<file path="src/rtl/dsp_pkg.sv">
// Shared definitions for the dot-product sequencer: FSM encoding and the
// saturating signed adder used by the accumulator.
package dsp_pkg;

  typedef enum logic [1:0] {
    ST_IDLE  = 2'd0,
    ST_FEED  = 2'd1,
    ST_DRAIN = 2'd2,
    ST_OUT   = 2'd3
  } state_e;

  localparam int unsigned SAT_W  = 64;
  localparam int unsigned SAT_IW = 7;

  // Signed a+b clamped to the w-bit signed range (w <= SAT_W); clamped flags a clip.
  function automatic logic signed [SAT_W-1:0] sat_add(
    input  logic signed [SAT_W-1:0] a,
    input  logic signed [SAT_W-1:0] b,
    input  int unsigned             w,
    output logic                    clamped
  );
    logic signed [SAT_W:0] sum;
    logic signed [SAT_W:0] hi;
    logic signed [SAT_W:0] lo;
    sum = $signed({a[SAT_W-1], a}) + $signed({b[SAT_W-1], b});
    hi = '0;
    hi[SAT_IW'(w - 1)] = 1'b1;
    hi = hi - $signed({{SAT_W{1'b0}}, 1'b1});
    lo = ~hi;
    clamped = 1'b0;
    if (sum > hi) begin
      sum     = hi;
      clamped = 1'b1;
    end else if (sum < lo) begin
      sum     = lo;
      clamped = 1'b1;
    end
    return sum[SAT_W-1:0];
  endfunction

endpackage

</file>
<file path="src/rtl/dsp_dot_sequencer_tag_delay.sv">
// Latency-matched 1-bit tag pipe; tag_o lines up with the dsp_group result,
// any_o reports whether any tagged beat is still in flight.
module tag_delay #(
  parameter int unsigned DEPTH = 7
) (
  input  logic clk,
  input  logic rstn,
  input  logic in_i,
  output logic tag_o,
  output logic any_o
);

  logic [DEPTH-1:0] sr_q;

  always_ff @(posedge clk or negedge rstn) begin
    if (!rstn) begin
      sr_q <= '0;
    end else begin
      sr_q <= DEPTH'({sr_q, in_i});
    end
  end

  assign tag_o = sr_q[DEPTH-1];
  assign any_o = |sr_q;

endmodule

</file>
<file path="src/rtl/dsp_dot_sequencer.sv">
// Job-level driver/collector for a dsp_group: streams operand beats into the
// group, accumulates the tagged results and hands back one dot product per job.
module dsp_dot_sequencer
  import dsp_pkg::*;
#(
  parameter int unsigned N_MUL   = 3,
  parameter int unsigned DSP_LAT = 7,
  parameter int unsigned LEN_W   = 16,
  parameter int unsigned ACC_W   = 32
) (
  input  logic                  clk,
  input  logic                  rstn,
  input  logic                  start,
  input  logic [LEN_W-1:0]      cfg_len,
  output logic                  busy,
  output logic                  done,
  input  logic [16*N_MUL-1:0]   s_wei,
  input  logic [16*N_MUL-1:0]   s_fm,
  input  logic                  s_valid,
  output logic                  s_ready,
  output logic [16*N_MUL-1:0]   dsp_wei,
  output logic [16*N_MUL-1:0]   dsp_fm,
  input  logic [15:0]           dsp_res,
  output logic [ACC_W-1:0]      m_data,
  output logic                  m_sat,
  output logic                  m_valid,
  input  logic                  m_ready
);

  localparam int unsigned OPW = 16 * N_MUL;

  state_e                   state_q, state_d;
  logic [LEN_W-1:0]         remain_q, remain_d;
  logic signed [ACC_W-1:0]  acc_q, acc_d;
  logic                     sat_q, sat_d;
  logic [OPW-1:0]           wei_q, wei_d;
  logic [OPW-1:0]           fm_q, fm_d;
  logic                     opv_q, opv_d;
  logic                     busy_q, busy_d;
  logic                     s_ready_q, s_ready_d;
  logic                     m_valid_q, m_valid_d;
  logic                     done_q, done_d;
  logic                     tag_c;
  logic                     any_c;
  logic                     clamp_c;
  logic                     accept_c;

  // opv_q marks a real beat on the operand bus; delaying it by DSP_LAT aligns it with dsp_res.
  tag_delay #(
    .DEPTH (DSP_LAT)
  ) u_tag_delay (
    .clk   (clk),
    .rstn  (rstn),
    .in_i  (opv_q),
    .tag_o (tag_c),
    .any_o (any_c)
  );

  assign accept_c = s_valid & s_ready_q;

  always_comb begin
    state_d   = state_q;
    remain_d  = remain_q;
    acc_d     = acc_q;
    sat_d     = sat_q;
    wei_d     = '0;
    fm_d      = '0;
    opv_d     = 1'b0;
    done_d    = 1'b0;
    clamp_c   = 1'b0;

    if (tag_c) begin
      acc_d = ACC_W'(sat_add(SAT_W'(acc_q), SAT_W'($signed(dsp_res)), ACC_W, clamp_c));
      if (clamp_c) begin
        sat_d = 1'b1;
      end
    end

    unique case (state_q)
      ST_IDLE: begin
        if (start) begin
          remain_d = cfg_len;
          acc_d    = '0;
          sat_d    = 1'b0;
          state_d  = (cfg_len == '0) ? ST_OUT : ST_FEED;
        end
      end
      ST_FEED: begin
        if (accept_c) begin
          wei_d    = s_wei;
          fm_d     = s_fm;
          opv_d    = 1'b1;
          remain_d = remain_q - LEN_W'(1);
          if (remain_q == LEN_W'(1)) begin
            state_d = ST_DRAIN;
          end
        end
      end
      ST_DRAIN: begin
        if (!opv_q && !any_c) begin
          state_d = ST_OUT;
        end
      end
      ST_OUT: begin
        if (m_ready) begin
          done_d  = 1'b1;
          state_d = ST_IDLE;
        end
      end
      default: state_d = ST_IDLE;
    endcase

    busy_d    = (state_d != ST_IDLE);
    s_ready_d = (state_d == ST_FEED);
    m_valid_d = (state_d == ST_OUT);
  end

  always_ff @(posedge clk or negedge rstn) begin
    if (!rstn) begin
      state_q   <= ST_IDLE;
      remain_q  <= '0;
      acc_q     <= '0;
      sat_q     <= 1'b0;
      wei_q     <= '0;
      fm_q      <= '0;
      opv_q     <= 1'b0;
      busy_q    <= 1'b0;
      s_ready_q <= 1'b0;
      m_valid_q <= 1'b0;
      done_q    <= 1'b0;
    end else begin
      state_q   <= state_d;
      remain_q  <= remain_d;
      acc_q     <= acc_d;
      sat_q     <= sat_d;
      wei_q     <= wei_d;
      fm_q      <= fm_d;
      opv_q     <= opv_d;
      busy_q    <= busy_d;
      s_ready_q <= s_ready_d;
      m_valid_q <= m_valid_d;
      done_q    <= done_d;
    end
  end

  assign busy    = busy_q;
  assign done    = done_q;
  assign s_ready = s_ready_q;
  assign dsp_wei = wei_q;
  assign dsp_fm  = fm_q;
  assign m_data  = acc_q;
  assign m_sat   = sat_q;
  assign m_valid = m_valid_q;

endmodule

</file>
<file path="config.mk">
export PLATFORM = asap7
export DESIGN_NAME = dsp_dot_sequencer
export DESIGN_NICKNAME = d
export VERILOG_FILES = /design/src/rtl/dsp_pkg.sv /design/src/rtl/dsp_dot_sequencer_tag_delay.sv /design/src/rtl/dsp_dot_sequencer.sv
export SDC_FILE = /design/constraint.sdc
export NUM_CORES = 1
export LEC_CHECK = 0
export BUFFER_PORTS_ARGS = -buffer_cell BUFx4_ASAP7_75t_R
export CORE_ASPECT_RATIO = 0.5
export CORE_MARGIN = 1
export CORE_UTILIZATION = 25
export CORNER = BC
export DETAILED_ROUTE_END_ITERATION = 12
export PLACE_DENSITY = 0.44
export SLEW_MARGIN = 30
export SYNTH_ARGS = -nofsm -noshare
export SYNTH_HDL_FRONTEND = slang
export SYNTH_SLANG_ARGS = --single-unit
</file>
<file path="constraint.sdc">
# times in ps, capacitances in fF
create_clock -name clk -period 839 [get_ports clk]
set_input_delay 83.9 -clock clk [delete_from_list [all_inputs] [get_ports clk]]
set_output_delay 83.9 -clock clk [all_outputs]
set_load 2 [all_outputs]
</file>
==> results.json, run 1 <==
{
  "rrSetupSlack_ps": 377,
  "area_delta_synth_final_pct": 32.52,
  "power.total_mw": 1.701,
  "die_h_um": 18.25,
  "synth-seq-cells": 159,
  "rr_worst_depth": 13,
  "num_antenna_cells": 0,
  "synth-simple-area-share": 0.1993,
  "viasPerCell": 6.879,
  "cts.htree.levels": 4,
  "ctsLongestPathBuffers": 2,
  "worstPathCellList": "XOR2x2 > AO211x2 > AO221x1 > AO21x1 > AO211x2 > AO21x1 > INVx1 > AO32x1 > AO21x1 > FAx1 > NAND2x1 > AND3x1 > AO221x1",
  "wl_per_cell_um": 2.457,
  "clock.fmax_ghz": 2.167,
  "crit_end": "m_data[28]$_DFF_PN0_",
  "grt_max_degree": 100,
  "finalSetupViolations": 0,
  "syn-instance-count": 947,
  "timing.final.crit_share": 0.5501,
  "critPathRequiredTime_ps": 884,
  "nNetsFinal": 1465,
  "p_sw_mw": 0.6522,
  "ys_seq_area_frac": 0.4567,
  "period_needed_ps": 461.5,
  "dp_cells": 1457,
  "path_common_cell": "AO21x1",
  "dp_hpwl_um": 2724,
  "first_pass_iters": 4,
  "fin_worst_skew_ps": 7.694,
  "synth_fa_ha_area_frac": 0.009060,
  "portBuffers": 265,
  "die_w_um": 34.49,
  "via_count": 10260,
  "insertion_delay_ps": 63,
  "fp.dieArea_um2": 629.3,
  "antenna_left": 0,
  "slew_headroom": 0.4440,
  "rsz0062_at_grt": "false",
  "startpoint_type": "flop",
  "drc_errors": 0,
  "maxCapViolations": 0,
  "hold_path.class": "in -> async",
  "avgSynthCellArea_um2": 0.1393,
  "synth-xor-area-share": 0.05999,
  "cts_setup_buffers": 0,
  "io_pins": 266,
  "core_area_um2": 517.0,
  "clock_sinks": 159,
  "finalNonFillerCells": 1491,
  "numCtsBuffers": 17,
  "use_m4": 0.01800,
  "drive_gt1_frac": 0.3544,
  "slew_viol_final": 0,
  "synth.distinct_cells": 45,
  "p_clk_frac": 0.211,
  "internal_power_mw": 1.049,
  "leakagePower_nw": 93.05,
  "grt_pass1_wl_um": 5540,
  "ys_warn_count": 1,
  "r2r-start": "m_data[4]$_DFF_PN0_",
  "max_stage_delay_ps": 78,
  "power_frac_seq": 0.281,
  "clockRootBuffer": "BUFx8",
  "arrival_ps": 506,
  "synth_compound_area_frac": 0.1798,
  "worst_setup_path_end_kind": "flop",
  "dp_slack_ps": 339.7,
  "worst_pin_slew_ps": 177.9,
  "timing.final.ws_setup_ps": 377.5,
  "initial_core_util": 0.2553,
  "row_count": 59,
  "wl_um": 3663,
  "grt_pass1_vias": 9818,
  "hold_buffers": 0,
  "grt_overflow": 0,
  "m2_usage": 0.1341,
  "tns_ps": 0,
  "r2r_end": "m_data[28]$_DFF_PN0_",
  "use_m3": 0.1443,
  "comb_power_share": 0.507,
  "hold_violations": 0,
  "slowest_stage": "NAND2x1",
  "cts_tree": "built",
  "worstSetupPathType": "reg -> reg",
  "synthesis.area_um2": 132.0,
  "path_max_fanout": 21,
  "busiest_layer": "M3",
  "cts.clk_slew.worst_paths_ps": 11,
  "cp-startpoint": "m_data[4]$_DFF_PN0_",
  "dr.first_iter.drc_count": 170,
  "power_switching_share": 0.3834,
  "grt_usage": 0.06995,
  "status": "finished clean",
  "peakVddDrop_mv": 3.217,
  "cts_resized": 0,
  "gp_congestion": 0.5607,
  "synth_comb_area_leader": "simple AND/OR/NAND/NOR gates",
  "powerDensity_nw_per_um2": 9727
}
stage by stage:
step	hold WS (ps)	utilization	cell area [um2]
finish	26.99	0.3383	174.9
global route	26.19	0.3383	174.9
CTS	25.15	0.3370	174.2
detailed placement	34.83	0.3201	165.5
global placement	34.44	0.3201	165.5
floorplan	33.14	-	138.9
per-layer routing:
layer | part of all wire | vias to the layer above | wire (um)
M1 | - | 3760 | -
M2 | 0.34 | 5655 | 1243
M3 | 0.50 | 523 | 1841
M4 | 0.050 | 305 | 184
M5 | 0.10 | 8 | 378
M6 | 0.00027 | 6 | 1
M7 | 0.0035 | - | 13
critical path: cells and delay by family, from the launching register on:
family                   cells  cell delay (ps)
AO/OA/AOI/OAI                8              170
XOR/XNOR                     1               32
adder cells (fa/ha/maj)      1               62
flip-flops                   1               56
buffers and inverters        1                8
AND/OR/NAND/NOR              2              110
registers in the layout, summed over array words and instances (netlist names):
name,count
dsp_fm,48
dsp_wei,48
m_data,32
remain_q,16
u_tag_delay.sr_q,7
state_q,2
busy,1
done,1
m_sat,1
m_valid,1
opv_q,1
s_ready,1
worst min path at each step:
| stage | start | to | slack, ps | cells past startpoint |
|---|---|---|---|---|
| 4_1_cts | s_wei[34] | dsp_wei[34]$_DFF_PN0_ | 25 | 2 |
| 6_report | rstn | dsp_wei[33]$_DFF_PN0_ | 27 | 1 |
| 3_5_place_dp | opv_q$_DFF_PN0_ | u_tag_delay.sr_q[0]$_DFF_PN0_ | 35 | 1 |
| 5_1_grt | rstn | dsp_wei[33]$_DFF_PN0_ | 26 | 1 |
| 3_3_place_gp | opv_q$_DFF_PN0_ | u_tag_delay.sr_q[0]$_DFF_PN0_ | 34 | 1 |
| 2_1_floorplan | opv_q$_DFF_PN0_ | u_tag_delay.sr_q[0]$_DFF_PN0_ | 33 | 1 |
Yosys cell counts, drive strengths merged:
cell	number	area [um2]
INV	170	7.509
DFFASRHQN	159	60.27
AND3	123	10.76
AO21	73	6.386
BUF	64	5.001
AND2	45	3.937
OA211	32	3.732
XNOR2	32	5.190
AND4	26	2.668
NAND2	25	2.187
NOR2	23	2.012
OAI21	22	2.566
OA21	20	2.041
AOI21	19	2.216
XOR2	17	2.726
OR3	15	1.356
OR2	9	0.8165
OR4	9	0.9185
AO32	7	0.8165
OR5	7	0.8165
AO22	6	0.7873
MAJ	6	0.7873
AO221	5	0.7290
AOI22	5	0.7290
AND5	3	0.3499
AO211	3	0.6998
AOI211	3	0.5249
AOI221	3	0.6124
NOR3	3	0.4811
OA31	3	0.6561
OAI22	3	0.4374
AO31	2	0.4666
FA	2	0.4082
AO222	1	0.1750
OA22	1	0.1458
TIEHI	1	0.04374
logic make-up (layout without fill, tap and decap cells):
| logic type | count (synthesis) | count (layout) |
|---|---|---|
| DFF | 159 | 159 |
| adders and majority gates | 8 | 8 |
| AOI/OAI and AO/OA | 208 | 208 |
| and+or+nand+nor | 288 | 288 |
| other | 1 | 159 |
| xor gates and xnor gates | 49 | 49 |
| buffers and inverters | 234 | 472 |
power groups by stage:
stage | Sequential [mW] | Combinational, mW | Clock, mW
2_1_floorplan | 0.434 | 0.707 | 0
3_3_place_gp | 0.483 | 0.864 | 0
3_5_place_dp | 0.484 | 0.867 | 0
4_1_cts | 0.479 | 0.869 | 0.368
5_1_grt | 0.485 | 0.905 | 0.376
6_report | 0.478 | 0.863 | 0.360
cell type report:
cell class,instances,area [um2]
Fill cell,2506,342.1
Sequential cell,159,60.27
Timing Repair Buffer,270,27.95
Tap cell,148,4.316
Tie cell,159,6.955
Clock inverter,14,3.193
Multi-Input combinational cell,553,59.14
Clock buffer,18,5.540
Inverter,170,7.509
cells in the final DEF (no fill, tap or decap), types with 22 or more instances in the layout:
cell           n
BUFx4        265
AND2x2        45
NOR2x1        23
AO21x1        73
INVx1        165
OAI21x1       22
AND4x1        25
NAND2x1       25
DFFASRHQNx1  159
OA211x2       32
AND3x1       123
XNOR2x2       28
TIEHIx1      159
Note: power is estimated with default switching activity, not from simulation.
==> run 2, diff against run 1 <==
==> constraint.sdc (replaced) <==
# times in ps, capacitances in fF
create_clock -name clk -period 430 [get_ports clk]
set_input_delay 43 -clock clk [delete_from_list [all_inputs] [get_ports clk]]
set_output_delay 43 -clock clk [all_outputs]
set_load 2 [all_outputs]
==> results.json, run 2 (synthesis gave the netlist of run 1 again) <==
{
  "status": "finished clean",
  "wl_um": 3739,
  "hold_buffers": 100,
  "r2r-start": "m_data[4]$_DFF_PN0_",
  "r2r_end": "m_data[16]$_DFF_PN0_",
  "min-delay-start": "cfg_len[1]",
  "cts_tree": "built",
  "rrSetupSlack_ps": 20,
  "cts_resized": 0,
  "nFillCells": 2557,
  "placed_area_um2": 166.6,
  "grt_pass1_vias": 10480,
  "area_delta_synth_final_pct": 38.81,
  "grt_pass1_wl_um": 5698,
  "initial_core_util": 0.2553,
  "gp_congestion": 0.5540,
  "row_count": 59,
  "final_util": 0.3543,
  "hold_path.class": "in -> reg",
  "cts.clk_slew.worst_paths_ps": 12,
  "cts_setup_buffers": 0,
  "period_needed_ps": 409.9,
  "fp.dieArea_um2": 629.3,
  "dp_slack_ps": 15.41,
  "grt_overflow": 0,
  "portBuffers": 265,
  "worstSetupPathType": "reg -> reg",
  "final_cell_mix": "BUFx4, INVx1, DFFASRHQNx1, TIEHIx1, AND3x1",
  "numCtsBuffers": 17,
  "insertion_delay_ps": 62,
  "nNetsFinal": 1574,
  "wl_per_cell_um": 2.337,
  "cts.htree.levels": 4,
  "via_count": 10680,
  "final_common_cell": "BUFx4",
  "peakVddDrop_mv": 5.061,
  "slew_viol_final": 0,
  "path_max_fanout": 6,
  "clock.fmax_ghz": 2.440,
  "die_h_um": 18.25,
  "timing.final.crit_share": 0.9532,
  "worst_pin_slew_ps": 170.7,
  "die_w_um": 34.49,
  "antenna_left": 0,
  "clock_sinks": 159,
  "leakagePower_nw": 98.27,
  "drc_errors": 0,
  "num_antenna_cells": 0,
  "hold_violations": 0,
  "worst_setup_path_end_kind": "flop",
  "drive_gt1_frac": 0.4029,
  "core_area_um2": 517.0,
  "min_path_cells": 3,
  "dr.first_iter.drc_count": 216,
  "final_area_um2": 183.2,
  "hold-path-endpoint": "remain_q[1]$_DFFE_PN0P_",
  "grt_usage": 0.07140,
  "arrival_ps": 454,
  "finalSetupViolations": 0,
  "grt_max_degree": 111,
  "maxCapViolations": 0,
  "critPathRequiredTime_ps": 474,
  "viasPerCell": 6.674,
  "rsz0062_at_grt": "false",
  "clockRootBuffer": "BUFx8",
  "fin_worst_skew_ps": 8.001,
  "startpoint_type": "flop",
  "first_pass_iters": 4,
  "power.total_mw": 3.359,
  "powerDensity_nw_per_um2": 18340,
  "slew_headroom": 0.4666,
  "ctsLongestPathBuffers": 2,
  "io_pins": 266,
  "timing.final.ws_setup_ps": 20.14,
  "tns_ps": 0,
  "dp_hpwl_um": 2738,
  "rr_worst_depth": 15
}
==> run 2: cell count changes in the layout (fill, tap and decap cells not counted), sizes merged <==
cell,delta
BUF,+109
CKINVDC,+1
INV,-1
==> run 2: where the power goes <==
| group | switching, mW | internal (mW) |
|---|---|---|
| registers | 0.194 | 0.739 |
| clock network | 0.301 | 0.400 |
| logic | 0.790 | 0.935 |
==> run 2: stage by stage <==
| step | cells | hold slack (ps) |
|---|---|---|
| after floorplan | 1105 | 26.10 |
| after global placement | 1467 | 34.73 |
| after detailed placement | 1467 | 34.69 |
| after CTS | 1599 | 1.366 |
| after global routing | 1600 | 2.441 |
| final | 1600 | 4.686 |
==> run 2: worst max-delay path, cell delays in order (launching register included) <==
cell and delay [ps]:
DFFASRHQNx1 53, XOR2x2 31, AO211x2 17, AO221x1 18, AO21x1 18, AO211x2 22
AO21x1 16, INVx1 6, AO32x1 22, AO21x1 19, FAx1 58, NOR2x1 23
NOR2x1 28, BUFx3 29, AOI21x1 8, OA211x2 23
==> run 2: area by class of cell <==
| cell class | count | area (um2) | area share |
|---|---|---|---|
| flip-flops and latches | 159 | 60.27 | 0.3290 |
| multi-input cells | 553 | 59.14 | 0.3228 |
| repair buffers | 379 | 36.03 | 0.1967 |
| inverters | 170 | 7.509 | 0.04099 |
| tie cells | 159 | 6.955 | 0.03797 |
| clock buffers | 18 | 5.540 | 0.03025 |
| well taps | 148 | 4.316 | 0.02356 |
| clock inverters | 14 | 3.426 | 0.01870 |
==> run 2: metal layers <==
metal,vias up,track usage,wire [um]
M7,-,0,0
M6,0,0,0
M5,0,0.03654,295
M4,278,0.01825,180
M3,518,0.1570,1989
M2,5905,0.1358,1274
M1,3977,-,-
==> run 2: worst max path at each step <==
stage / startpoint / endpoint / slack (ps) / depth (start not counted)
2_1_floorplan: m_data[4]$_DFF_PN0_ / m_data[11]$_DFF_PN0_ / 27 / 15
3_3_place_gp: dsp_res[4] / m_data[22]$_DFF_PN0_ / 19 / 16
3_5_place_dp: dsp_res[4] / m_data[16]$_DFF_PN0_ / 15 / 16
4_1_cts: m_data[4]$_DFF_PN0_ / m_data[16]$_DFF_PN0_ / 18 / 15
5_1_grt: m_data[4]$_DFF_PN0_ / m_data[16]$_DFF_PN0_ / 2 / 15
6_report: m_data[4]$_DFF_PN0_ / m_data[16]$_DFF_PN0_ / 20 / 15
==> run 3, diff against run 2 <==
--- a/config.mk
+++ b/config.mk
@@ -5,7 +5,7 @@
 export SDC_FILE = /design/constraint.sdc
 export NUM_CORES = 1
 export LEC_CHECK = 0
-export BUFFER_PORTS_ARGS = -buffer_cell BUFx4_ASAP7_75t_R
+export BUFFER_PORTS_ARGS = -buffer_cell BUFx2_ASAP7_75t_R
 export CORE_ASPECT_RATIO = 0.5
 export CORE_MARGIN = 1
 export CORE_UTILIZATION = 25
==> results.json, run 3 (synthesis gave the netlist of run 1 again) <==
{
  "placed_area_um2": 159.1,
  "gp_congestion": 0.5478,
  "critPathRequiredTime_ps": 473,
  "viasPerCell": 6.548,
  "numCtsBuffers": 17,
  "final_cell_mix": "BUFx2, INVx1, DFFASRHQNx1, TIEHIx1, AND3x1",
  "powerDensity_nw_per_um2": 17860,
  "clock.fmax_ghz": 2.416,
  "fp.dieArea_um2": 629.3,
  "period_needed_ps": 414.0,
  "cts_resized": 0,
  "final_common_cell": "BUFx2",
  "clock_sinks": 159,
  "hold_violations": 0,
  "rrSetupSlack_ps": 16,
  "timing.final.ws_setup_ps": 16.05,
  "hold_ws_ps": 2.738,
  "cts.htree.levels": 4,
  "ctsLongestPathBuffers": 2,
  "rsz0062_at_grt": "true",
  "worstSetupPathType": "reg -> reg",
  "r2r-start": "m_data[4]$_DFF_PN0_",
  "grt_pass1_vias": 11010,
  "final_area_um2": 182.8,
  "rr_worst_depth": 16,
  "num_antenna_cells": 0,
  "fin_worst_skew_ps": 6.362,
  "r2r_end": "m_data[3]$_DFF_PN0_",
  "slew_viol_final": 0,
  "slew_headroom": 0.4431,
  "wl_m4_um": 188,
  "worst_pin_slew_ps": 178.2,
  "dp_slack_ps": 13.13,
  "antenna_left": 0,
  "dr_wl_m3_um": 1982,
  "path_max_fanout": 8,
  "die_w_um": 34.49,
  "first_pass_iters": 4,
  "via_count": 11130,
  "wl_per_cell_um": 2.186,
  "maxCapViolations": 0,
  "insertion_delay_ps": 62,
  "nFillCells": 2597,
  "hold_path.class": "in -> reg",
  "io_pins": 266,
  "leakagePower_nw": 93.70,
  "dr.first_iter.drc_count": 226,
  "startpoint_type": "flop",
  "crit_end": "m_data[3]$_DFF_PN0_",
  "status": "finished clean",
  "cp-startpoint": "m_data[4]$_DFF_PN0_",
  "dp_hpwl_um": 2694,
  "arrival_ps": 457,
  "core_area_um2": 517.0,
  "grt_usage": 0.07130,
  "clockRootBuffer": "BUFx8",
  "wl_m2_um": 1251,
  "finalSetupViolations": 0,
  "drc_errors": 0,
  "area_delta_synth_final_pct": 38.50,
  "grt_max_degree": 99,
  "wl_um": 3714,
  "tns_ps": 0,
  "row_count": 59,
  "cts.clk_slew.worst_paths_ps": 13,
  "drive_gt1_frac": 0.4410,
  "peakVddDrop_mv": 4.518,
  "cts_tree": "built",
  "grt_overflow": 0,
  "timing.final.crit_share": 0.9627,
  "initial_core_util": 0.2553,
  "worst_setup_path_end_kind": "flop",
  "power.total_mw": 3.264,
  "grt_pass1_wl_um": 5740,
  "die_h_um": 18.25,
  "nNetsFinal": 1673,
  "portBuffers": 265
}
==> run 3: critical path, stage by stage, from the launching register on <==
cell         delay [ps]
DFFASRHQNx1          46
BUFx3                18
INVx2                10
OA211x2              25
AOI21x1              13
AO21x1               24
AO211x2              25
AO21x1               16
INVx1                 6
AO32x1               22
AO21x1               18
FAx1                 60
NOR2x1               23
NOR2x1               34
BUFx3                26
OAI21x1               5
OA211x2              21
==> run 3: layout make-up <==
type	instances	area (um2)	share of cell area
clock inverters	14	3.689	0.02018
flip-flops and latches	159	60.27	0.3298
inverters	170	7.509	0.04108
tie cells	159	6.955	0.03805
well taps	148	4.316	0.02361
clock buffers	18	5.380	0.02944
multi-input cells	553	59.14	0.3235
repair buffers	478	35.52	0.1943
==> run 3: repair_timing <==
item                                   CTS  global route
setup buffers                            0             0
setup endpoints to repair                0             2
endpoints found under the hold margin  122             9
hold buffers                           187             9
==> run 3: power by group <==
group          internal [mW]  total [mW]  switching, mW  leakage [nW]
sequential             0.738       0.921          0.183          17.9
combinational          0.844        1.65          0.804          69.0
clock                  0.389       0.695          0.306          6.79
==> run 3: how the worst min path moves through the flow <==
stage	from	end	slack, ps	cells after the start
after floorplan	rstn	busy$_DFF_PN0_	26	0
after global placement	opv_q$_DFF_PN0_	u_tag_delay.sr_q[0]$_DFF_PN0_	34	1
after detailed placement	opv_q$_DFF_PN0_	u_tag_delay.sr_q[0]$_DFF_PN0_	34	1
after CTS	s_fm[16]	dsp_fm[16]$_DFF_PN0_	0.6	3
after global routing	s_wei[26]	dsp_wei[26]$_DFF_PN0_	-0.2	3
final	s_wei[18]	dsp_wei[18]$_DFF_PN0_	3	3
==> run 3: stage by stage <==
stage | cells | util
after floorplan | 1105 | -
after global placement | 1470 | 0.3077
after detailed placement | 1470 | 0.3077
after CTS | 1689 | 0.3516
after global routing | 1699 | 0.3535
final | 1699 | 0.3535
==> run 3: metal layers <==
| metal | global-route usage | vias to the layer above |
|---|---|---|
| M2 | 0.1340 | 6094 |
| M6 | 0 | 0 |
| M5 | 0.03452 | 2 |
| M3 | 0.1588 | 580 |
| M1 | - | 4177 |
| M4 | 0.01910 | 272 |
| M7 | 0 | - |
